This design was run with modified .lib files in place of the original ASAP7 PDK's. Gate delays, capacitances and power were changed (see the excerpt below), so these are not the results of the original ASAP7. The PDK's .lef, .gds and wire RC files are unchanged.

==> config.mk <==
export PLATFORM = asap7
export DESIGN_NAME = scaled_view_addr_gen_flat
export DESIGN_NICKNAME = d
export VERILOG_FILES = /design/src/rtl/scaled_view_addr_gen_if.sv /design/src/rtl/scaled_view_addr_gen.sv /design/src/flat_wrapper.sv
export SDC_FILE = /design/constraint.sdc
export NUM_CORES = 1
export LEC_CHECK = 0
export BC_NLDM_LIB_FILES = /design/modified/asap7sc7p5t_AO_RVT_FF_nldm_211120.lib /design/modified/asap7sc7p5t_INVBUF_RVT_FF_nldm_220122.lib /design/modified/asap7sc7p5t_OA_RVT_FF_nldm_211120.lib /design/modified/asap7sc7p5t_SIMPLE_RVT_FF_nldm_211120.lib /design/modified/asap7sc7p5t_SEQ_RVT_FF_nldm_220123.lib
export BUFFER_PORTS_ARGS = -buffer_cell BUFx2_ASAP7_75t_R
export CORE_MARGIN = 1
export CORE_UTILIZATION = 59
export CORNER = BC
export CTS_CLUSTER_SIZE = 24
export DETAILED_ROUTE_END_ITERATION = 8
export GPL_TIMING_DRIVEN = 0
export PLACE_DENSITY_LB_ADDON = 0.3
export SETUP_SLACK_MARGIN = 30.0
export SYNTH_ARGS = -nofsm -noshare
export SYNTH_HDL_FRONTEND = slang
export SYNTH_SLANG_ARGS = --single-unit
==> constraint.sdc <==
# times in ps, capacitances in fF
create_clock -name clk -period 1744 [get_ports clk]
set_input_delay 174.4 -clock clk [delete_from_list [all_inputs] [get_ports clk]]
set_output_delay 174.4 -clock clk [all_outputs]
set_load 2 [all_outputs]
==> src/rtl/scaled_view_addr_gen_if.sv <==
// Framebuffer read port plus the copier reload handshake of scaled_view_addr_gen.
// Handshake: reload_req is a one-cycle request pulse driven by the generator; the copier answers with
// reload_done (level or pulse) once the framebuffer holds the image for the new view. The read port has
// no backpressure: ram_q carries the data for the ram_rdaddr presented RD_LAT cycles earlier.
interface scaled_view_addr_gen_if #(
  parameter int ADDR_W = 19,
  parameter int PIX_W  = 8
);
  logic [ADDR_W-1:0] ram_rdaddr;
  logic [PIX_W-1:0]  ram_q;
  logic              reload_req;
  logic              reload_done;

  modport master (output ram_rdaddr, output reload_req, input ram_q, input reload_done);
  modport slave  (input ram_rdaddr, input reload_req, output ram_q, output reload_done);
endinterface

==> src/rtl/scaled_view_addr_gen.sv <==
// scaled_view_addr_gen: centres a 1x / zoomed-in / zoomed-out source image in the VGA raster and turns
// raster coordinates into framebuffer read addresses, returning colour RD_LAT+2 cycles after each
// coordinate. New configurations are applied only at frame start and are followed by a copier reload.
// Optional build macro SCALED_VIEW_BORDER_EN adds a one-pixel BORDER_COLOR frame around the view.
module scaled_view_addr_gen #(
  parameter int SRC_W    = 160,
  parameter int SRC_H    = 120,
  parameter int DISP_W   = 640,
  parameter int DISP_H   = 480,
  parameter int CRD_W    = 10,
  parameter int ADDR_W   = 19,
  parameter int PIX_W    = 8,
  parameter int MAX_LOG2 = 2,
  parameter int RD_LAT   = 1
`ifdef SCALED_VIEW_BORDER_EN
  ,
  parameter logic [PIX_W-1:0] BORDER_COLOR = PIX_W'(8'hFF)
`endif
) (
  input  logic                   clk,
  input  logic                   reset,
  input  logic [CRD_W-1:0]       next_x,
  input  logic [CRD_W-1:0]       next_y,
  input  logic [1:0]             mode,
  input  logic [1:0]             zoom_log2,
  scaled_view_addr_gen_if.master bus,
  output logic [1:0]             active_mode,
  output logic [1:0]             active_log2,
  output logic                   cfg_err,
  output logic                   busy,
  output logic [PIX_W-1:0]       color_out,
  output logic [1:0]             dbg_state
);

  // Internal geometry is carried at 16 bits so view sizes and offset sums never wrap.
  localparam int CW = 16;
  typedef logic [CW-1:0] crd_t;
  localparam crd_t SRC_WC  = crd_t'(SRC_W);
  localparam crd_t SRC_HC  = crd_t'(SRC_H);
  localparam crd_t DISP_WC = crd_t'(DISP_W);
  localparam crd_t DISP_HC = crd_t'(DISP_H);

  typedef enum logic [1:0] {
    S_DISPLAY = 2'd0,
    S_PEND    = 2'd1,
    S_RELOAD  = 2'd2,
    S_WAITF   = 2'd3
  } state_t;

  state_t            state, state_nx;
  logic              apply;
  logic              reload_req_r;
  logic [ADDR_W-1:0] rdaddr;
  crd_t              view_w, view_h, xoff, yoff;
  crd_t              x, y, dx, dy, cand_w, cand_h, req_w, req_h;
  logic [1:0]        req_mode, req_log2;
  logic              req_err, cfg_diff, frame_start, in_view;
  logic [ADDR_W-1:0] addr_calc;
  logic [RD_LAT:0]   iv_pipe;

  assign x           = crd_t'(next_x);
  assign y           = crd_t'(next_y);
  assign frame_start = (next_x == '0) && (next_y == '0);
  assign busy        = (state == S_RELOAD) || (state == S_WAITF);
  assign dbg_state   = state;
  assign bus.reload_req = reload_req_r;
  assign bus.ram_rdaddr = rdaddr;

  // Legalise the requested configuration; identity modes are normalised to mode 00 with k=0.
  always_comb begin
    cand_w   = SRC_WC;
    cand_h   = SRC_HC;
    req_mode = 2'b00;
    req_log2 = 2'b00;
    req_err  = 1'b0;
    req_w    = SRC_WC;
    req_h    = SRC_HC;
    if (mode == 2'b01) begin
      cand_w = SRC_WC << zoom_log2;
      cand_h = SRC_HC << zoom_log2;
    end else if (mode == 2'b10) begin
      cand_w = SRC_WC >> zoom_log2;
      cand_h = SRC_HC >> zoom_log2;
    end
    if ((zoom_log2 > 2'(MAX_LOG2)) || (cand_w > DISP_WC) || (cand_h > DISP_HC) ||
        (cand_w == '0) || (cand_h == '0)) begin
      req_err = 1'b1;
    end else if ((mode == 2'b01) || (mode == 2'b10)) begin
      req_mode = mode;
      req_log2 = zoom_log2;
      req_w    = cand_w;
      req_h    = cand_h;
    end
    cfg_diff = (req_mode != active_mode) || (req_log2 != active_log2) || (req_err != cfg_err);
  end

  // Next-state logic; apply marks the frame start at which the pending config becomes active.
  always_comb begin
    state_nx = state;
    apply    = 1'b0;
    case (state)
      S_DISPLAY: if (cfg_diff) state_nx = S_PEND;
      S_PEND: begin
        if (frame_start) begin
          if (cfg_diff) begin
            apply    = 1'b1;
            state_nx = S_RELOAD;
          end else begin
            state_nx = S_DISPLAY;
          end
        end else if (!cfg_diff) begin
          state_nx = S_DISPLAY;
        end
      end
      S_RELOAD: if (bus.reload_done) state_nx = S_WAITF;
      S_WAITF:  if (frame_start) state_nx = cfg_diff ? S_PEND : S_DISPLAY;
      default:  state_nx = S_DISPLAY;
    endcase
  end

  // FSM state register.
  always_ff @(posedge clk or posedge reset) begin
    if (reset) state <= S_DISPLAY;
    else       state <= state_nx;
  end

  // Displayed configuration and centring offsets; they only move when a config is applied.
  always_ff @(posedge clk or posedge reset) begin
    if (reset) begin
      active_mode  <= 2'b00;
      active_log2  <= 2'b00;
      cfg_err      <= 1'b0;
      view_w       <= SRC_WC;
      view_h       <= SRC_HC;
      xoff         <= (DISP_WC - SRC_WC) >> 1;
      yoff         <= (DISP_HC - SRC_HC) >> 1;
      reload_req_r <= 1'b0;
    end else begin
      reload_req_r <= apply;
      if (apply) begin
        active_mode <= req_mode;
        active_log2 <= req_log2;
        cfg_err     <= req_err;
        view_w      <= req_w;
        view_h      <= req_h;
        xoff        <= (DISP_WC - req_w) >> 1;
        yoff        <= (DISP_HC - req_h) >> 1;
      end
    end
  end

  // View membership and linear address of the current coordinate.
  always_comb begin
    dx        = x - xoff;
    dy        = y - yoff;
    in_view   = (x < DISP_WC) && (y < DISP_HC) &&
                (x >= xoff) && (x < xoff + view_w) && (y >= yoff) && (y < yoff + view_h);
    addr_calc = ADDR_W'(dy) * ADDR_W'(view_w) + ADDR_W'(dx);
  end

  // Address register plus the in_view delay line that lines up with ram_q.
  always_ff @(posedge clk or posedge reset) begin
    if (reset) begin
      rdaddr  <= '0;
      iv_pipe <= '0;
    end else begin
      rdaddr     <= in_view ? addr_calc : '0;
      iv_pipe[0] <= in_view;
      for (int i = 1; i <= RD_LAT; i++) iv_pipe[i] <= iv_pipe[i-1];
    end
  end

`ifdef SCALED_VIEW_BORDER_EN
  logic            on_border;
  logic [RD_LAT:0] bd_pipe;
  localparam crd_t ONE = crd_t'(1);

  // Ring one pixel outside the view, clipped to the visible display.
  always_comb begin
    on_border = !in_view && (x < DISP_WC) && (y < DISP_HC) &&
                (x + ONE >= xoff) && (x <= xoff + view_w) &&
                (y + ONE >= yoff) && (y <= yoff + view_h);
  end

  // Border flag delay line, same latency as image pixels.
  always_ff @(posedge clk or posedge reset) begin
    if (reset) begin
      bd_pipe <= '0;
    end else begin
      bd_pipe[0] <= on_border;
      for (int i = 1; i <= RD_LAT; i++) bd_pipe[i] <= bd_pipe[i-1];
    end
  end
`endif

  // Output colour: image pixel while displaying, border ring if built, otherwise black.
  always_ff @(posedge clk or posedge reset) begin
    if (reset) begin
      color_out <= '0;
    end else if (iv_pipe[RD_LAT] && !busy) begin
      color_out <= bus.ram_q;
`ifdef SCALED_VIEW_BORDER_EN
    end else if (bd_pipe[RD_LAT]) begin
      color_out <= BORDER_COLOR;
`endif
    end else begin
      color_out <= '0;
    end
  end

endmodule
==> src/flat_wrapper.sv <==
// flat-port wrapper written by rule: the top's interface ports become plain ports
module scaled_view_addr_gen_flat 
#(
  parameter int SRC_W    = 160,
  parameter int SRC_H    = 120,
  parameter int DISP_W   = 640,
  parameter int DISP_H   = 480,
  parameter int CRD_W    = 10,
  parameter int ADDR_W   = 19,
  parameter int PIX_W    = 8,
  parameter int MAX_LOG2 = 2,
  parameter int RD_LAT   = 1

)
  (clk, reset, next_x, next_y, mode, zoom_log2, active_mode, active_log2, cfg_err, busy, color_out, dbg_state, bus_ram_rdaddr, bus_reload_req, bus_ram_q, bus_reload_done);
  scaled_view_addr_gen_if #(.ADDR_W(ADDR_W), .PIX_W(PIX_W)) bus_i ();
  input  logic clk;
  input  logic reset;
  input  logic [CRD_W-1:0] next_x;
  input  logic [CRD_W-1:0] next_y;
  input  logic [1:0] mode;
  input  logic [1:0] zoom_log2;
  output logic [1:0] active_mode;
  output logic [1:0] active_log2;
  output logic cfg_err;
  output logic busy;
  output logic [PIX_W-1:0] color_out;
  output logic [1:0] dbg_state;
  output wire logic [$bits(bus_i.ram_rdaddr)-1:0] bus_ram_rdaddr;
  output wire logic [$bits(bus_i.reload_req)-1:0] bus_reload_req;
  input wire logic [$bits(bus_i.ram_q)-1:0] bus_ram_q;
  input wire logic [$bits(bus_i.reload_done)-1:0] bus_reload_done;
  assign bus_ram_rdaddr = bus_i.ram_rdaddr;
  assign bus_reload_req = bus_i.reload_req;
  assign bus_i.ram_q = bus_ram_q;
  assign bus_i.reload_done = bus_reload_done;
  scaled_view_addr_gen #(.SRC_W(SRC_W), .SRC_H(SRC_H), .DISP_W(DISP_W), .DISP_H(DISP_H), .CRD_W(CRD_W), .ADDR_W(ADDR_W), .PIX_W(PIX_W), .MAX_LOG2(MAX_LOG2), .RD_LAT(RD_LAT)) u_core (.clk(clk), .reset(reset), .next_x(next_x), .next_y(next_y), .mode(mode), .zoom_log2(zoom_log2), .bus(bus_i), .active_mode(active_mode), .active_log2(active_log2), .cfg_err(cfg_err), .busy(busy), .color_out(color_out), .dbg_state(dbg_state));
endmodule
==> asap7_excerpts/config.mk <==
# Some lines of asap7/config.mk
# The design's config.mk overrides what is set with ?=.
export DONT_USE_CELLS          = *x1p*_ASAP7* *xp*_ASAP7*
export DONT_USE_CELLS          += SDF* ICG*
export IO_PLACER_H             ?= M4
export IO_PLACER_V             ?= M5
export MIN_ROUTING_LAYER       ?= M2
export MIN_CLK_ROUTING_LAYER   ?= M4
export MAX_ROUTING_LAYER       ?= M7
==> asap7_excerpts/tech.lef <==
# Some lines of asap7/lef/asap7_tech_1x_201209.lef
LAYER M2
  TYPE ROUTING ;
  DIRECTION HORIZONTAL ;
  WIDTH 0.018 ;
  PITCH 0.045 0.036 ;
END M2
LAYER M3
  TYPE ROUTING ;
  DIRECTION VERTICAL ;
  PITCH 0.036 ;
  WIDTH 0.018 ;
END M3
LAYER M4
  TYPE ROUTING ;
  DIRECTION HORIZONTAL ;
  PITCH 0.048 ;
  WIDTH 0.024 ;
END M4
LAYER M5
  TYPE ROUTING ;
  DIRECTION VERTICAL ;
  PITCH 0.048 ;
  WIDTH 0.024 ;
END M5
LAYER M6
  TYPE ROUTING ;
  DIRECTION HORIZONTAL ;
  PITCH 0.064 ;
  WIDTH 0.032 ;
END M6
LAYER M7
  TYPE ROUTING ;
  DIRECTION VERTICAL ;
  PITCH 0.064 ;
  WIDTH 0.032 ;
  TYPE ROUTING ;
  DIRECTION VERTICAL ;
END M7
# Some lines of asap7/lef/asap7sc7p5t_28_R_1x_220121a.lef
SITE asap7sc7p5t
  CLASS CORE ;
  SIZE 0.054 BY 0.270 ;
END asap7sc7p5t
==> asap7_excerpts/setRC.tcl <==
# Some lines of asap7/setRC.tcl
# Resistance in kohm and capacitance in fF, per um of wire. Final timing uses extracted values instead.
set_layer_rc -layer M2 -resistance 4.62311E-02 -capacitance 1.84542E-01
set_layer_rc -layer M3 -resistance 3.63251E-02 -capacitance 1.53955E-01
set_layer_rc -layer M4 -resistance 2.03083E-02 -capacitance 1.89434E-01
set_layer_rc -layer M5 -resistance 1.93005E-02 -capacitance 1.71593E-01
set_layer_rc -layer M6 -resistance 1.18619E-02 -capacitance 1.76146E-01
set_layer_rc -layer M7 -resistance 1.25311E-02 -capacitance 1.47030E-01
set_wire_rc -signal -resistance 3.23151E-02 -capacitance 1.73323E-01
set_wire_rc -clock -resistance 5.13971E-02 -capacitance 1.44549E-01
==> asap7_excerpts/modified/cells.lib <==
/* modified .lib (not the original values) */
/* An excerpt, not the whole library; the values are the modified ones that the flow read. Cells:
   for some kinds of gate, the type with the most instances after synthesis. Some cells of the worst
   setup path after layout are included. Some of that path's arcs have their delay table, with only
   the index points near the path's slews and loads. Where several tables fit an arc's edges, the
   slowest sets its delay; tables that set no delay on this path are left out. Further tables are
   examples, with their first few index points only. Units and nominal conditions, the same in each
   file, are given once. Everything else is left out. */
/* /design/modified/asap7sc7p5t_AO_RVT_FF_nldm_211120.lib (modified) */
library (asap7sc7p5t_AO_RVT_FF_nldm_211120) {
  delay_model : table_lookup;
  capacitive_load_unit (1,ff);
  leakage_power_unit : "1pW";
  time_unit : "1ps";
  voltage_unit : "1V";
  input_threshold_pct_fall : 50;
  input_threshold_pct_rise : 50;
  nom_voltage : 0.77;
  output_threshold_pct_fall : 50;
  output_threshold_pct_rise : 50;
  slew_lower_threshold_pct_fall : 10;
  slew_lower_threshold_pct_rise : 10;
  slew_upper_threshold_pct_fall : 90;
  slew_upper_threshold_pct_rise : 90;
  lu_table_template (delay_template_7x7_x1) {
    variable_1 : input_net_transition;
    variable_2 : total_output_net_capacitance;
  }
  cell (AO21x1_ASAP7_75t_R) {
    area : 0.08748;
    leakage_power () {
      value : 41.8277;
    }
    pin (Y) {
      direction : output;
      function : "(A1 * A2) + (B)";
      max_capacitance : 46.08;
    }
    pin (A1) {
      direction : input;
      capacitance : 0.527007;
      rise_capacitance : 0.527007;
      fall_capacitance : 0.519857;
    }
    pin (A2) {
      direction : input;
      capacitance : 0.539047;
      rise_capacitance : 0.539047;
      fall_capacitance : 0.538901;
    }
    pin (B) {
      direction : input;
      capacitance : 0.539294;
      rise_capacitance : 0.532795;
      fall_capacitance : 0.539294;
    }
  }
  cell (AO221x1_ASAP7_75t_R) {
    area : 0.1458;
    pin (Y) {
      direction : output;
      function : "(A1 * A2) + (B1 * B2) + (C)";
      max_capacitance : 46.08;
      timing () {
        related_pin : "B2";
        timing_sense : positive_unate;
        timing_type : combinational;
        when : "(A1 * !A2 * B1 * !C)";
        cell_fall (delay_template_7x7_x1) {
          index_1 ("5, 10, 20, 40");
          index_2 ("0.72, 1.44");
          values ( \
            "23.707, 26.8176", \
            "25.1711, 28.2854", \
            "28.7337, 31.8312", \
            "34.597, 37.7416" \
          );
        }
      }
    }
    pin (A1) {
      direction : input;
      capacitance : 0.445738;
      rise_capacitance : 0.439348;
      fall_capacitance : 0.445738;
    }
    pin (A2) {
      direction : input;
      capacitance : 0.41668;
      rise_capacitance : 0.414263;
      fall_capacitance : 0.41668;
    }
    pin (B1) {
      direction : input;
      capacitance : 0.48487;
      rise_capacitance : 0.484858;
      fall_capacitance : 0.48487;
    }
    pin (B2) {
      direction : input;
      capacitance : 0.456948;
      rise_capacitance : 0.456948;
      fall_capacitance : 0.452634;
    }
    pin (C) {
      direction : input;
      capacitance : 0.45425;
      rise_capacitance : 0.447685;
      fall_capacitance : 0.45425;
    }
  }
}
/* /design/modified/asap7sc7p5t_INVBUF_RVT_FF_nldm_220122.lib (modified) */
library (asap7sc7p5t_INVBUF_RVT_FF_nldm_211120) {
  lu_table_template (delay_template_7x7_x1) {
    variable_1 : input_net_transition;
    variable_2 : total_output_net_capacitance;
  }
  cell (BUFx2_ASAP7_75t_R) {
    area : 0.0729;
    leakage_power () {
      value : 40.8799;
    }
    pin (Y) {
      direction : output;
      function : "A";
      max_capacitance : 92.16;
      timing () {
        related_pin : "A";
        timing_sense : positive_unate;
        timing_type : combinational;
        cell_fall (delay_template_7x7_x1) {
          index_1 ("5, 10, 20, 40");
          index_2 ("1.44, 2.88, 5.76, 11.52");
          values ( \
            "21.834, 25.437, 31.6562, 42.9717", \
            "24.5038, 28.1095, 34.281, 45.5931", \
            "29.5985, 33.2184, 39.3943, 50.6376", \
            "37.3484, 41.1792, 47.5657, 58.9566" \
          );
        }
      }
    }
    pin (A) {
      direction : input;
      capacitance : 0.559731;
      rise_capacitance : 0.559731;
      fall_capacitance : 0.559405;
    }
  }
  cell (INVx1_ASAP7_75t_R) {
    area : 0.04374;
    leakage_power () {
      value : 13.3726;
    }
    pin (Y) {
      direction : output;
      function : "!A";
      max_capacitance : 46.08;
      timing () {
        related_pin : "A";
        timing_sense : negative_unate;
        timing_type : combinational;
        cell_rise (delay_template_7x7_x1) {
          index_1 ("10, 20");
          index_2 ("2.88, 5.76");
          values ( \
            "16.7423, 26.8498", \
            "21.3788, 31.4916" \
          );
        }
      }
    }
    pin (A) {
      direction : input;
      capacitance : 0.69739;
      rise_capacitance : 0.697352;
      fall_capacitance : 0.69739;
    }
  }
}
/* /design/modified/asap7sc7p5t_OA_RVT_FF_nldm_211120.lib (modified) */
library (asap7sc7p5t_OA_RVT_FF_nldm_211120) {
  lu_table_template (delay_template_7x7_x1) {
    variable_1 : input_net_transition;
    variable_2 : total_output_net_capacitance;
  }
  cell (OA21x2_ASAP7_75t_R) {
    area : 0.10206;
    leakage_power () {
      value : 71.0358;
    }
    pin (Y) {
      direction : output;
      function : "(A1 * B) + (A2 * B)";
      max_capacitance : 92.16;
      timing () {
        related_pin : "A1";
        timing_sense : positive_unate;
        timing_type : combinational;
        cell_rise (delay_template_7x7_x1) {
          index_1 ("5, 10, 20");
          index_2 ("1.44, 2.88, 5.76");
          values ( \
            "18.9361, 22, 27.248", \
            "20.7055, 23.7701, 29.0141", \
            "24.0979, 27.1309, 32.3642" \
          );
        }
      }
    }
    pin (A1) {
      direction : input;
      capacitance : 0.51942;
      rise_capacitance : 0.512501;
      fall_capacitance : 0.51942;
    }
    pin (A2) {
      direction : input;
      capacitance : 0.544732;
      rise_capacitance : 0.544732;
      fall_capacitance : 0.544674;
    }
    pin (B) {
      direction : input;
      capacitance : 0.53451;
      rise_capacitance : 0.53451;
      fall_capacitance : 0.528572;
    }
  }
}
/* /design/modified/asap7sc7p5t_SIMPLE_RVT_FF_nldm_211120.lib (modified) */
library (asap7sc7p5t_SIMPLE_RVT_FF_nldm_250407) {
  lu_table_template (delay_template_7x7) {
    variable_1 : input_net_transition;
    variable_2 : total_output_net_capacitance;
  }
  power_lut_template (power_template_7x7) {
    variable_1 : input_transition_time;
    variable_2 : total_output_net_capacitance;
  }
  cell (AND2x2_ASAP7_75t_R) {
    area : 0.08748;
    cell_leakage_power : 53.0059;
    leakage_power () {
      value : 53.0059;
    }
    pin (Y) {
      direction : output;
      function : "(A * B)";
      max_capacitance : 92.16;
      timing () {
        related_pin : "A";
        timing_sense : positive_unate;
        timing_type : combinational;
        cell_rise (delay_template_7x7) {
          index_1 ("5, 10");
          index_2 ("1.44, 2.88, 5.76");
          values ( \
            "21.9897, 25.755, 32.2501", \
            "23.4574, 27.2191, 33.7058" \
          );
        }
      }
    }
    pin (A) {
      direction : input;
      capacitance : 0.62208;
      rise_capacitance : 0.62208;
      fall_capacitance : 0.60966;
    }
    pin (B) {
      direction : input;
      capacitance : 0.634712;
      rise_capacitance : 0.633753;
      fall_capacitance : 0.634712;
    }
  }
  cell (FAx1_ASAP7_75t_R) {
    area : 0.20412;
    cell_leakage_power : 59.6263;
    leakage_power () {
      value : 59.6263;
    }
    pin (CON) {
      direction : output;
      function : "(!A * !B) + (!A * !CI) + (!B * !CI)";
      max_capacitance : 46.08;
      internal_power () {
        related_pin : "CI";
        rise_power (power_template_7x7) {
          index_1 ("5, 10, 20");
          index_2 ("0.72, 1.44");
          values ( \
            "0.529968, 0.533618", \
            "0.522169, 0.527893", \
            "0.509897, 0.518245" \
          );
        }
      }
    }
    pin (SN) {
      direction : output;
      function : "(A * B * !CI) + (A * !B * CI) + (!A * B * CI) + (!A * !B * !CI)";
      max_capacitance : 46.08;
      timing () {
        related_pin : "B";
        timing_sense : positive_unate;
        timing_type : combinational;
        when : "(!A * CI)";
        cell_fall (delay_template_7x7) {
          index_1 ("10, 20");
          index_2 ("0.72, 1.44, 2.88");
          values ( \
            "42.1803, 56.3335, 83.9539", \
            "46.6508, 60.8702, 88.5717" \
          );
        }
      }
    }
    pin (A) {
      direction : input;
      capacitance : 1.90025;
      rise_capacitance : 1.90025;
      fall_capacitance : 1.8985;
    }
    pin (B) {
      direction : input;
      capacitance : 2.08504;
      rise_capacitance : 2.082;
      fall_capacitance : 2.08504;
    }
    pin (CI) {
      direction : input;
      capacitance : 1.5357;
      rise_capacitance : 1.53361;
      fall_capacitance : 1.5357;
    }
  }
  cell (NAND2x1_ASAP7_75t_R) {
    area : 0.08748;
    cell_leakage_power : 42.3532;
    leakage_power () {
      value : 42.3532;
    }
    pin (Y) {
      direction : output;
      function : "(!A) + (!B)";
      max_capacitance : 46.08;
      timing () {
        related_pin : "B";
        timing_sense : negative_unate;
        timing_type : combinational;
        cell_rise (delay_template_7x7) {
          index_1 ("20, 40");
          index_2 ("0.72, 1.44, 2.88");
          values ( \
            "11.7541, 15.0228, 20.1998", \
            "15.5957, 19.8783, 26.6747" \
          );
        }
      }
    }
    pin (A) {
      direction : input;
      capacitance : 1.17609;
      rise_capacitance : 1.17609;
      fall_capacitance : 1.13939;
    }
    pin (B) {
      direction : input;
      capacitance : 1.1778;
      rise_capacitance : 1.17604;
      fall_capacitance : 1.1778;
    }
  }
  cell (NOR2x1_ASAP7_75t_R) {
    area : 0.08748;
    cell_leakage_power : 27.9825;
    leakage_power () {
      value : 27.9825;
    }
    pin (Y) {
      direction : output;
      function : "(!A * !B)";
      max_capacitance : 46.08;
      timing () {
        related_pin : "A";
        timing_sense : negative_unate;
        timing_type : combinational;
        cell_rise (delay_template_7x7) {
          index_1 ("5, 10, 20");
          index_2 ("0.72, 1.44, 2.88");
          values ( \
            "11.0517, 14.1287, 20.1469", \
            "13.0369, 16.2121, 22.2603", \
            "15.5943, 19.3801, 26.1007" \
          );
        }
      }
    }
    pin (A) {
      direction : input;
      capacitance : 1.24196;
      rise_capacitance : 1.20013;
      fall_capacitance : 1.24196;
    }
    pin (B) {
      direction : input;
      capacitance : 1.25878;
      rise_capacitance : 1.25878;
      fall_capacitance : 1.25654;
    }
  }
  cell (OR2x2_ASAP7_75t_R) {
    area : 0.08748;
    cell_leakage_power : 50.1955;
    leakage_power () {
      value : 50.1955;
    }
    pin (Y) {
      direction : output;
      function : "(A) + (B)";
      max_capacitance : 92.16;
    }
    pin (A) {
      direction : input;
      capacitance : 0.465036;
      rise_capacitance : 0.454824;
      fall_capacitance : 0.465036;
    }
    pin (B) {
      direction : input;
      capacitance : 0.463354;
      rise_capacitance : 0.463354;
      fall_capacitance : 0.462892;
    }
  }
  cell (OR2x6_ASAP7_75t_R) {
    area : 0.17496;
    pin (Y) {
      direction : output;
      function : "(A) + (B)";
      max_capacitance : 184.32;
      timing () {
        related_pin : "B";
        timing_sense : positive_unate;
        timing_type : combinational;
        cell_fall (delay_template_7x7) {
          index_1 ("20, 40, 80");
          index_2 ("2.88, 5.76");
          values ( \
            "38.5595, 42.1034", \
            "45.3026, 48.9484", \
            "55.1568, 58.9748" \
          );
        }
      }
    }
    pin (A) {
      direction : input;
      capacitance : 0.901498;
      rise_capacitance : 0.901498;
      fall_capacitance : 0.900761;
    }
    pin (B) {
      direction : input;
      capacitance : 0.89765;
      rise_capacitance : 0.87753;
      fall_capacitance : 0.89765;
    }
  }
  cell (TIEHIx1_ASAP7_75t_R) {
    area : 0.04374;
    cell_leakage_power : 0.33729;
    leakage_power () {
      value : 0.33729;
    }
    pin (H) {
      direction : output;
      function : "1";
    }
  }
  cell (XNOR2x2_ASAP7_75t_R) {
    area : 0.16038;
    cell_leakage_power : 61.746;
    leakage_power () {
      value : 61.746;
    }
    pin (Y) {
      direction : output;
      function : "(A * B) + (!A * !B)";
      max_capacitance : 92.16;
      timing () {
        related_pin : "B";
        timing_sense : non_unate;
        timing_type : combinational;
        cell_rise (delay_template_7x7) {
          index_1 ("5, 10, 20");
          index_2 ("1.44, 2.88, 5.76");
          values ( \
            "27.987, 31.1238, 36.7294", \
            "30.0122, 33.1395, 38.7518", \
            "33.6476, 36.7729, 42.3895" \
          );
        }
      }
      internal_power () {
        related_pin : "B";
        rise_power (power_template_7x7) {
          index_1 ("5, 10, 20");
          index_2 ("1.44, 2.88, 5.76");
          values ( \
            "1.85783, 1.88715, 1.91203", \
            "1.84008, 1.86764, 1.89405", \
            "1.82932, 1.85744, 1.88409" \
          );
        }
      }
    }
    pin (A) {
      direction : input;
      capacitance : 0.941549;
      rise_capacitance : 0.935972;
      fall_capacitance : 0.941549;
    }
    pin (B) {
      direction : input;
      capacitance : 0.882476;
      rise_capacitance : 0.882476;
      fall_capacitance : 0.798849;
    }
  }
}
/* /design/modified/asap7sc7p5t_SEQ_RVT_FF_nldm_220123.lib (modified) */
library (asap7sc7p5t_SEQ_RVT_FF_nldm_220123) {
  lu_table_template (delay_template_7x7) {
    variable_1 : input_net_transition;
    variable_2 : total_output_net_capacitance;
  }
  power_lut_template (passive_power_template_7x1) {
    variable_1 : input_transition_time;
  }
  cell (DFFASRHQNx1_ASAP7_75t_R) {
    area : 0.37908;
    leakage_power () {
      value : 74.3617;
    }
    pin (QN) {
      direction : output;
      function : "IQN";
      max_capacitance : 46.08;
      timing () {
        related_pin : "CLK";
        timing_sense : non_unate;
        timing_type : rising_edge;
        cell_rise (delay_template_7x7) {
          index_1 ("5, 10, 20");
          index_2 ("0.72, 1.44");
          values ( \
            "38.4217, 42.0948", \
            "39.9974, 43.681", \
            "42.8135, 46.4976" \
          );
        }
      }
    }
    pin (CLK) {
      direction : input;
      capacitance : 0.49812;
      rise_capacitance : 0.49812;
      fall_capacitance : 0.497928;
      internal_power () {
        when : "(!D * !RESETN * !SETN * !QN)";
        rise_power (passive_power_template_7x1) {
          index_1 ("5, 10");
          values ( \
            "0.51513, 0.507676" \
          );
        }
      }
    }
    pin (D) {
      direction : input;
      capacitance : 0.617195;
      rise_capacitance : 0.617195;
      fall_capacitance : 0.614306;
    }
    pin (RESETN) {
      direction : input;
      capacitance : 0.79488;
      rise_capacitance : 0.79488;
      fall_capacitance : 0.7923;
    }
    pin (SETN) {
      direction : input;
      capacitance : 1.15282;
      rise_capacitance : 1.15049;
      fall_capacitance : 1.15282;
    }
    ff (IQN,IQNN) {
      clear : "!SETN";
      clocked_on : "CLK";
      next_state : "!D";
      preset : "!RESETN";
    }
  }
}
(results with the modified .lib)
Word-level counts from Yosys, hierarchy flattened
Index checks and enable logic that the tools add are counted.

Register bits after elaboration: 99. Memories: 0. Bits in read-only memories: 0. Bits in latches: 0. Output and inout bits: 36. Memory bits (writable): 0.

Magnitude comparators: 9. Shifts and indexed selects: 4. Add/subtract/negate cells: 7. Mux-type cells: 26. Bitwise operators: 0. Eq/ne operators: 12. Divide/modulo/power cells: 0. Reductions and logical operators: 22. $mul: 1.

Operators with widths (count): two-way mux 16 bit (8); adder 15 x 16 -> 16 bit (2); logical NOT 16 bit (2); < comparator 10 x 16 -> 1 bit (2); subtractor 10 x 15 -> 16 bit (2); greater-or-equal comparator 10 x 15 -> 1 bit (2); logical NOT 10 bit (2); two-way mux 2 bit (10); adder 19 x 16 -> 19 bit (1); multiplier 16 x 16 -> 19 bit (1); two-way mux 19 bit (1); > comparator 16 x 10 -> 1 bit (second input constant) (1); > comparator 16 x 9 -> 1 bit (second input constant) (1); left shift 7 x 2 -> 16 bit (first input constant) (1); left shift 8 x 2 -> 16 bit (first input constant) (1); right shift 7 x 2 -> 16 bit (first input constant) (1); right shift 8 x 2 -> 16 bit (first input constant) (1); subtractor 10 x 16 -> 16 bit (first input constant) (1); subtractor 9 x 16 -> 16 bit (first input constant) (1); < comparator 10 bit (second input constant) (1); < comparator 10 x 9 -> 1 bit (second input constant) (1); logical OR 1 bit (8); two-way mux 8 bit (1); one-hot mux 2 bit (4 select lines) (1); 13 further kinds (28).

Longest topological paths before layout
Depth in word-level cells: 15. Mapped depth: 32. Depth with buffers taken out: 29.

Worst setup path before layout
Ideal clock, no wire load.

Path type: input -> register. From: input port next_y[0]. To: register u_core.rdaddr[18] (netlist: u_core.bus.ram_rdaddr[18]). Required time: 1728.5 ps. Data arrival time: 1281.7 ps. Stages: 30. Library setup time: 15.5 ps. Slack: 446.9 ps. Path through: OR2x6 > INVx1 > FAx1 > MAJx2 > AO221x1 > AO22x1 > MAJx2 > MAJx2 > OR3x1 > BUFx2 > OR2x2 > BUFx2 > INVx1 > FAx1 > INVx1 > FAx1 > FAx1 > XOR2x2 > XNOR2x2 > FAx1 > FAx1 > XNOR2x2 > XNOR2x2 > XNOR2x2 > XNOR2x2 > XOR2x2 > OR4x1 > NAND2x1 > AO31x2 > OR3x2.

Cells in the longest elaborated chain, start to end: 7. Elaborated cells between the ends (all ways): 12. Those cells by class: add/sub (2); mul (1); order compare (3); mux (1); reduce/logical (5).

RTL lines: start: declaration (RTL line flat_wrapper.sv:20) `input logic [CRD_W-1:0] next_y;`; branches (longest 6 deep; another with multiplier 16 x 16 -> 19 bit); two-way mux 19 bit (*) (RTL line scaled_view_addr_gen.sv:167) `rdaddr <= in_view ? addr_calc : '0;`; end signal: assignment (RTL line scaled_view_addr_gen.sv:167); end: declaration (RTL line scaled_view_addr_gen.sv:53) `logic [ADDR_W-1:0] rdaddr;`.

Mark *: on every way between the ends. A chain may end at the register's enable or synchronous reset.

Worst setup path after layout
Ends and elaborated chain as after synthesis.

Cells and area after synthesis, for the excerpt's cell types
Cells by type: INVx1 (count 136, area of all instances 5.949 µm²); XNOR2x2 (count 75, area of all instances 12.028 µm²); FAx1 (count 70, area of all instances 14.288 µm²); NOR2x1 (count 69, area of all instances 6.036 µm²); DFFASRHQNx1 (count 55, area of all instances 20.849 µm²); BUFx2 (count 47, area of all instances 3.426 µm²); OR2x2 (count 46, area of all instances 4.024 µm²); AND2x2 (count 43, area of all instances 3.762 µm²); AO21x1 (count 38, area of all instances 3.324 µm²); NAND2x1 (count 27, area of all instances 2.362 µm²); OA21x2 (count 22, area of all instances 2.245 µm²); AO221x1 (count 7, area of all instances 1.021 µm²); OR2x6 (count 2, area of all instances 0.350 µm²); TIEHIx1 (count 1, area of all instances 0.044 µm²); other types (29) (count 223, area of all instances 28.446 µm²); total (count 861, area of all instances 108.154 µm²).

Worst setup path after layout, arc by arc
Loads are pin plus wire capacitance. Wire resistance can move a delay away from a plain table lookup.

Path type: input -> register. Arrival at the input port: 174.4 ps.

Arcs: BUFx2 (arc A->Y, transitions fall->fall, wire delay to the input 0.0 ps, slew at the input 0.1 ps, fanout 6, load capacitance 5.23 fF, cell delay 27.6 ps, output arrival 202.0 ps); OR2x6 (arc B->Y, transitions fall->fall, wire delay to the input 0.6 ps, slew at the input 27.5 ps, fanout 4, load capacitance 3.61 fF, cell delay 41.9 ps, output arrival 244.5 ps); INVx1 (arc A->Y, transitions fall->rise, wire delay to the input 0.2 ps, slew at the input 15.7 ps, fanout 4, load capacitance 4.18 fF, cell delay 23.8 ps, output arrival 268.6 ps); FAx1 (arc CI->CON, transitions rise->fall, wire delay to the input 0.2 ps, slew at the input 37.9 ps, fanout 2, load capacitance 2.13 fF, cell delay 40.3 ps, output arrival 309.2 ps); MAJx2 (arc C->Y, transitions fall->fall, wire delay to the input 0.2 ps, slew at the input 57.0 ps, fanout 2, load capacitance 1.99 fF, cell delay 47.0 ps, output arrival 356.4 ps); AO221x1 (arc B2->Y, transitions fall->fall, wire delay to the input 0.4 ps, slew at the input 17.7 ps, fanout 1, load capacitance 0.72 fF, cell delay 27.9 ps, output arrival 384.7 ps); AO22x1 (arc B1->Y, transitions fall->fall, wire delay to the input 0.1 ps, slew at the input 11.0 ps, fanout 2, load capacitance 2.25 fF, cell delay 29.2 ps, output arrival 414.0 ps); MAJx2 (arc C->Y, transitions fall->fall, wire delay to the input 0.2 ps, slew at the input 19.8 ps, fanout 1, load capacitance 1.06 fF, cell delay 34.7 ps, output arrival 448.9 ps); MAJx2 (arc C->Y, transitions fall->fall, wire delay to the input 0.1 ps, slew at the input 12.6 ps, fanout 3, load capacitance 2.06 fF, cell delay 34.7 ps, output arrival 483.7 ps); OR3x1 (arc C->Y, transitions fall->fall, wire delay to the input 0.1 ps, slew at the input 17.5 ps, fanout 2, load capacitance 2.12 fF, cell delay 46.5 ps, output arrival 530.3 ps); BUFx2 (arc A->Y, transitions fall->fall, wire delay to the input 0.1 ps, slew at the input 28.7 ps, fanout 10, load capacitance 11.35 fF, cell delay 53.1 ps, output arrival 583.5 ps); OR2x2 (arc B->Y, transitions fall->fall, wire delay to the input 1.9 ps, slew at the input 54.2 ps, fanout 1, load capacitance 0.57 fF, cell delay 45.9 ps, output arrival 631.3 ps); [... 8 more ...]; XNOR2x2 (arc B->Y, transitions rise->fall, wire delay to the input 0.1 ps, slew at the input 12.1 ps, fanout 1, load capacitance 2.16 fF, cell delay 37.8 ps, output arrival 978.7 ps); FAx1 (arc B->SN, transitions fall->fall, wire delay to the input 0.1 ps, slew at the input 15.6 ps, fanout 1, load capacitance 1.67 fF, cell delay 63.1 ps, output arrival 1041.9 ps); FAx1 (arc CI->CON, transitions fall->rise, wire delay to the input 0.1 ps, slew at the input 60.0 ps, fanout 1, load capacitance 1.02 fF, cell delay 44.3 ps, output arrival 1086.2 ps); XNOR2x2 (arc A->Y, transitions rise->fall, wire delay to the input 0.1 ps, slew at the input 60.2 ps, fanout 1, load capacitance 0.87 fF, cell delay 45.1 ps, output arrival 1131.4 ps); XNOR2x2 (arc B->Y, transitions fall->rise, wire delay to the input 0.1 ps, slew at the input 11.1 ps, fanout 1, load capacitance 0.93 fF, cell delay 29.3 ps, output arrival 1160.8 ps); XNOR2x2 (arc B->Y, transitions rise->rise, wire delay to the input 0.1 ps, slew at the input 11.2 ps, fanout 1, load capacitance 1.15 fF, cell delay 29.8 ps, output arrival 1190.6 ps); XNOR2x2 (arc A->Y, transitions rise->fall, wire delay to the input 0.1 ps, slew at the input 11.0 ps, fanout 2, load capacitance 2.48 fF, cell delay 38.5 ps, output arrival 1229.2 ps); XOR2x2 (arc A->Y, transitions fall->fall, wire delay to the input 0.2 ps, slew at the input 15.7 ps, fanout 1, load capacitance 0.54 fF, cell delay 28.3 ps, output arrival 1257.7 ps); OR4x1 (arc D->Y, transitions fall->fall, wire delay to the input 0.0 ps, slew at the input 8.7 ps, fanout 1, load capacitance 1.35 fF, cell delay 50.2 ps, output arrival 1307.9 ps); NAND2x1 (arc B->Y, transitions fall->rise, wire delay to the input 0.2 ps, slew at the input 27.3 ps, fanout 1, load capacitance 0.92 fF, cell delay 14.1 ps, output arrival 1322.3 ps); AO31x2 (arc B->Y, transitions rise->rise, wire delay to the input 0.1 ps, slew at the input 16.1 ps, fanout 1, load capacitance 0.69 fF, cell delay 23.0 ps, output arrival 1345.4 ps); OR3x2 (arc C->Y, transitions rise->rise, wire delay to the input 0.1 ps, slew at the input 9.2 ps, fanout 1, load capacitance 0.69 fF, cell delay 22.2 ps, output arrival 1367.6 ps).

Data arrival time: 1367.7 ps. Required time: 1804.9 ps. Slack: 437.2 ps.

(results with the modified .lib)
==> flow_metrics.env <==
export IMPL_rsz0062_at_grt="no"
export IMPL_cp_end_kind="register"
export IMPL_p_leak_nw=37.1
export IMPL_vias=7236
export IMPL_yosys_warnings=1
export IMPL_r2r_end="u_core.bus.ram_rdaddr[18]"
export IMPL_htreeDepth=2
export IMPL_io_pins=71
export IMPL_synth_area_per_cell_um2=0.126
export IMPL_fin_util_pct=66.8
export IMPL_cp_slowest_cell="FAx1"
export IMPL_cp_start_kind="primary input"
export IMPL_nets=1096
export IMPL_seqPwrFrac_pct=43.9
export IMPL_core_um2=179
export IMPL_ys_ff_latch=55
export IMPL_holdPathStages=1
export IMPL_multi_input_area_um2=77.2
export IMPL_r2r_cells=31
export IMPL_dr_pass1_iters=4
export IMPL_post_synth_inst_count=861
export IMPL_die_area_um2=241
export IMPL_max_stage_delay_ps=95
export IMPL_synth_area_um2=108
export IMPL_placed_area_um2=119
export IMPL_cts_resized=0
export IMPL_synth_async_reset_ratio_pct=100
export IMPL_clk_pin_slew_ps=38
export IMPL_hold_viol=0
export IMPL_finalSetupViolations=0
export IMPL_syn_to_final_growth_pct=10.3
export IMPL_wl_m2_um=624
export IMPL_dpl_hpwl_um=1580
export IMPL_tritoncts="done"
export IMPL_min_from="u_core.iv_pipe[0]"
export IMPL_skew_ps=5.66
export IMPL_numPortBuffers=65
export IMPL_power_w=0.000101
export IMPL_cts_sinks=55
export IMPL_final_seq_area_um2=20.8
export IMPL_pwr_density_cell_nw_per_um2=845
export IMPL_die_h_um=15.5
export IMPL_cts_setup_buffers=0
export IMPL_antenna_cells=0
export IMPL_dr_max_layer_used="M5"
export IMPL_numCtsBuffers=5
export IMPL_root_buffer="BUFx4"
export IMPL_final_antenna_net_count=0
export IMPL_min_to="u_core.iv_pipe[1]"
export IMPL_swShare_pct=30.9
export IMPL_drive_gt1_share_pct=42.2
export IMPL_initialDrtViolationCount=207
export IMPL_first_global_vias=6842
export IMPL_routed_wl_um=1810
export IMPL_nFillCells=1024
export IMPL_clk_path_buf_depth=2
export IMPL_path_class="primary input to register"
export IMPL_grt_start_max_net_pins=29
export IMPL_grt_first_pass_wirelength_um=3040
export IMPL_fin_crit_sh_pct=74.9
export IMPL_overflow=0
export IMPL_maxSlewHeadroom_pct=51.1
export IMPL_initial_utilization_pct=60.6
export IMPL_pwr_share_comb_pct=33.4
export IMPL_row_count=49
export IMPL_ys_seq_area_share_pct=19.3
export IMPL_path_max_fanout=10
export IMPL_cp_arrival_ps=1368
export IMPL_holdCritPathClass="register to register"
export IMPL_drv_slew=0
export IMPL_drcViolationCount=0
export IMPL_hold_buffers=0
export IMPL_synth_flop_cell="DFFASRHQNx1"
export IMPL_reg2reg_from="u_core.xoff[2]"
export IMPL_tightestPinTransition_ps=157
export IMPL_track_usage_pct=9.34
export IMPL_internal_power_w=0.0000697
export IMPL_status="complete, no violations"
export IMPL_routabilityCongestion=0.551
export IMPL_vdd_ir_drop_max_mv=0.415
export IMPL_ff2ff_setup_slack_ps=486
export IMPL_clk_latency_ps=77
export IMPL_drv_cap=0
export IMPL_tns_ps=0
export IMPL_final_area_um2=119
export IMPL_min_period_ps=1307
export IMPL_worstPathRequired_ps=1805
export IMPL_crit_top_cell="FAx1"
export IMPL_viasPerCell=6.64
export IMPL_m3_length_um=968
export IMPL_clockPowerShare_pct=22.8
export IMPL_synth_distinct_cells=43
export IMPL_switchingPower_w=0.0000311
export IMPL_avgRoutedWirePerCell_um=1.66
export IMPL_die_w_um=15.5
export IMPL_fmax_mhz=765
export IMPL_wl_m4_um=173
==> cells in the mapped netlist (3+ instances only) <==
cell,instances,share of area (%)
AND3x1,27,2.2
AND2x2,43,3.5
MAJx2,38,4.6
BUFx3,3,0.24
NAND2x1,27,2.2
NOR2x1,69,5.6
OA31x2,3,0.61
XOR2x2,40,5.9
OA21x2,22,2.1
AOI21x1,9,0.97
AOI22x1,6,0.81
INVx1,136,5.5
OA211x2,9,0.97
AO221x1,7,0.94
FAx1,70,13
AO22x1,11,1.3
OAI21x1,11,1.2
AND4x1,3,0.28
BUFx2,47,3.2
DFFASRHQNx1,55,19
OR5x1,3,0.32
OR2x2,46,3.7
OAI22x1,3,0.40
OR3x1,19,1.5
AO222x2,3,0.49
OR4x1,12,1.1
AO32x1,3,0.32
AO21x1,38,3.1
OA22x2,4,0.54
AO31x2,3,0.65
XNOR2x2,75,11
==> critical path, delay by kind of cell <==
kind	cells	cell delay (ps)
buf+inv	6	166
fa+ha+maj	9	460
xor+xnor	7	260
simple gates	6	221
compound gates	3	80
==> final cells by class <==
type / instances / share of cell area (%)
plain buffers: 52 / 3.34
clock buffers: 6 / 0.525
clock inverters: 2 / 0.110
inverters: 137 / 5.05
multi-input cells: 615 / 64.7
flip-flops and latches: 55 / 17.5
well taps: 98 / 2.39
tie cells: 59 / 2.16
repair buffers: 66 / 4.24
==> sequential cells by signal, indices dropped and copies added, names as in the netlist <==
name,count
u_core.bus.ram_rdaddr,19
u_core.color_out,8
u_core.view_h,6
u_core.xoff,6
u_core.view_w,5
u_core.active_mode,2
u_core.dbg_state,2
u_core.iv_pipe,2
u_core.yoff,2
u_core.active_log2,1
u_core.bus.reload_req,1
u_core.cfg_err,1
==> worst max path at each step <==
stage               from                   endpoint  slack (ps)  cells past startpoint
6_report       next_y[0]  u_core.bus.ram_rdaddr[18]         437                     31
5_1_grt        next_y[0]  u_core.bus.ram_rdaddr[18]         403                     31
2_1_floorplan  next_y[0]  u_core.bus.ram_rdaddr[18]         447                     30
3_5_place_dp   next_y[0]  u_core.bus.ram_rdaddr[18]         356                     31
3_3_place_gp   next_y[0]  u_core.bus.ram_rdaddr[18]         364                     31
4_1_cts        next_y[0]  u_core.bus.ram_rdaddr[18]         435                     31
==> placed cells by master, fill, tap and decap left out, drive strengths merged, types with 4 or more instances in the layout <==
master / netlist / routed
OA21: 22 / 22
OA211: 9 / 9
BUF: 52 / 124
MAJ: 38 / 38
AO22: 11 / 11
AO221: 7 / 7
OR2: 48 / 48
OR4: 12 / 12
OR3: 20 / 20
AND3: 27 / 27
INV: 137 / 139
OA22: 4 / 4
XOR2: 40 / 40
TIEHI: 1 / 57
NAND2: 27 / 27
OAI21: 11 / 11
AND2: 43 / 43
XNOR2: 76 / 76
NOR2: 69 / 69
AOI22: 6 / 6
FA: 70 / 70
DFFASRHQN: 55 / 55
AOI21: 9 / 9
AO21: 38 / 38
==> cell families (layout without fill, tap and decap cells) <==
logic type / count (synthesis) / count (layout) / synth area share, %
and+or+nand+nor: 255 / 255 / 21.2
buffers and inverters: 189 / 263 / 9.23
AOI/OAI and AO/OA: 136 / 136 / 15.1
xor gates and xnor gates: 116 / 116 / 17.2
adders and majority gates: 108 / 108 / 17.8
DFF: 55 / 55 / 19.3
other: 2 / 59 / 0.0809
==> power groups by stage <==
stage	Combinational (W)	Clock (W)	Sequential, W
2_1_floorplan	0.0000288	0	0.0000457
3_3_place_gp	0.0000331	0	0.0000457
3_5_place_dp	0.0000337	0	0.0000457
4_1_cts	0.0000337	0.0000233	0.0000443
5_1_grt	0.0000351	0.0000246	0.0000443
6_report	0.0000337	0.0000229	0.0000443
==> stage by stage <==
| stage | hold WS, ps | worst slack [ps] | std cells |
|---|---|---|---|
| detailed placement | 35.7 | 356 | 1082 |
| global route | 36.3 | 403 | 1090 |
| floorplan | 34.1 | 447 | 918 |
| finish | 34.8 | 437 | 1090 |
| global placement | 35.5 | 364 | 1081 |
| CTS | 34.9 | 435 | 1090 |
==> per-layer routing <==
metal | global-route usage (%) | vias up
M6 | 0 | 0
M3 | 20.5 | 359
M5 | 1.68 | 0
M1 | - | 2788
M7 | 0 | -
M4 | 2.42 | 43
M2 | 20.6 | 4046
Note: power is estimated with default switching activity, not from simulation.
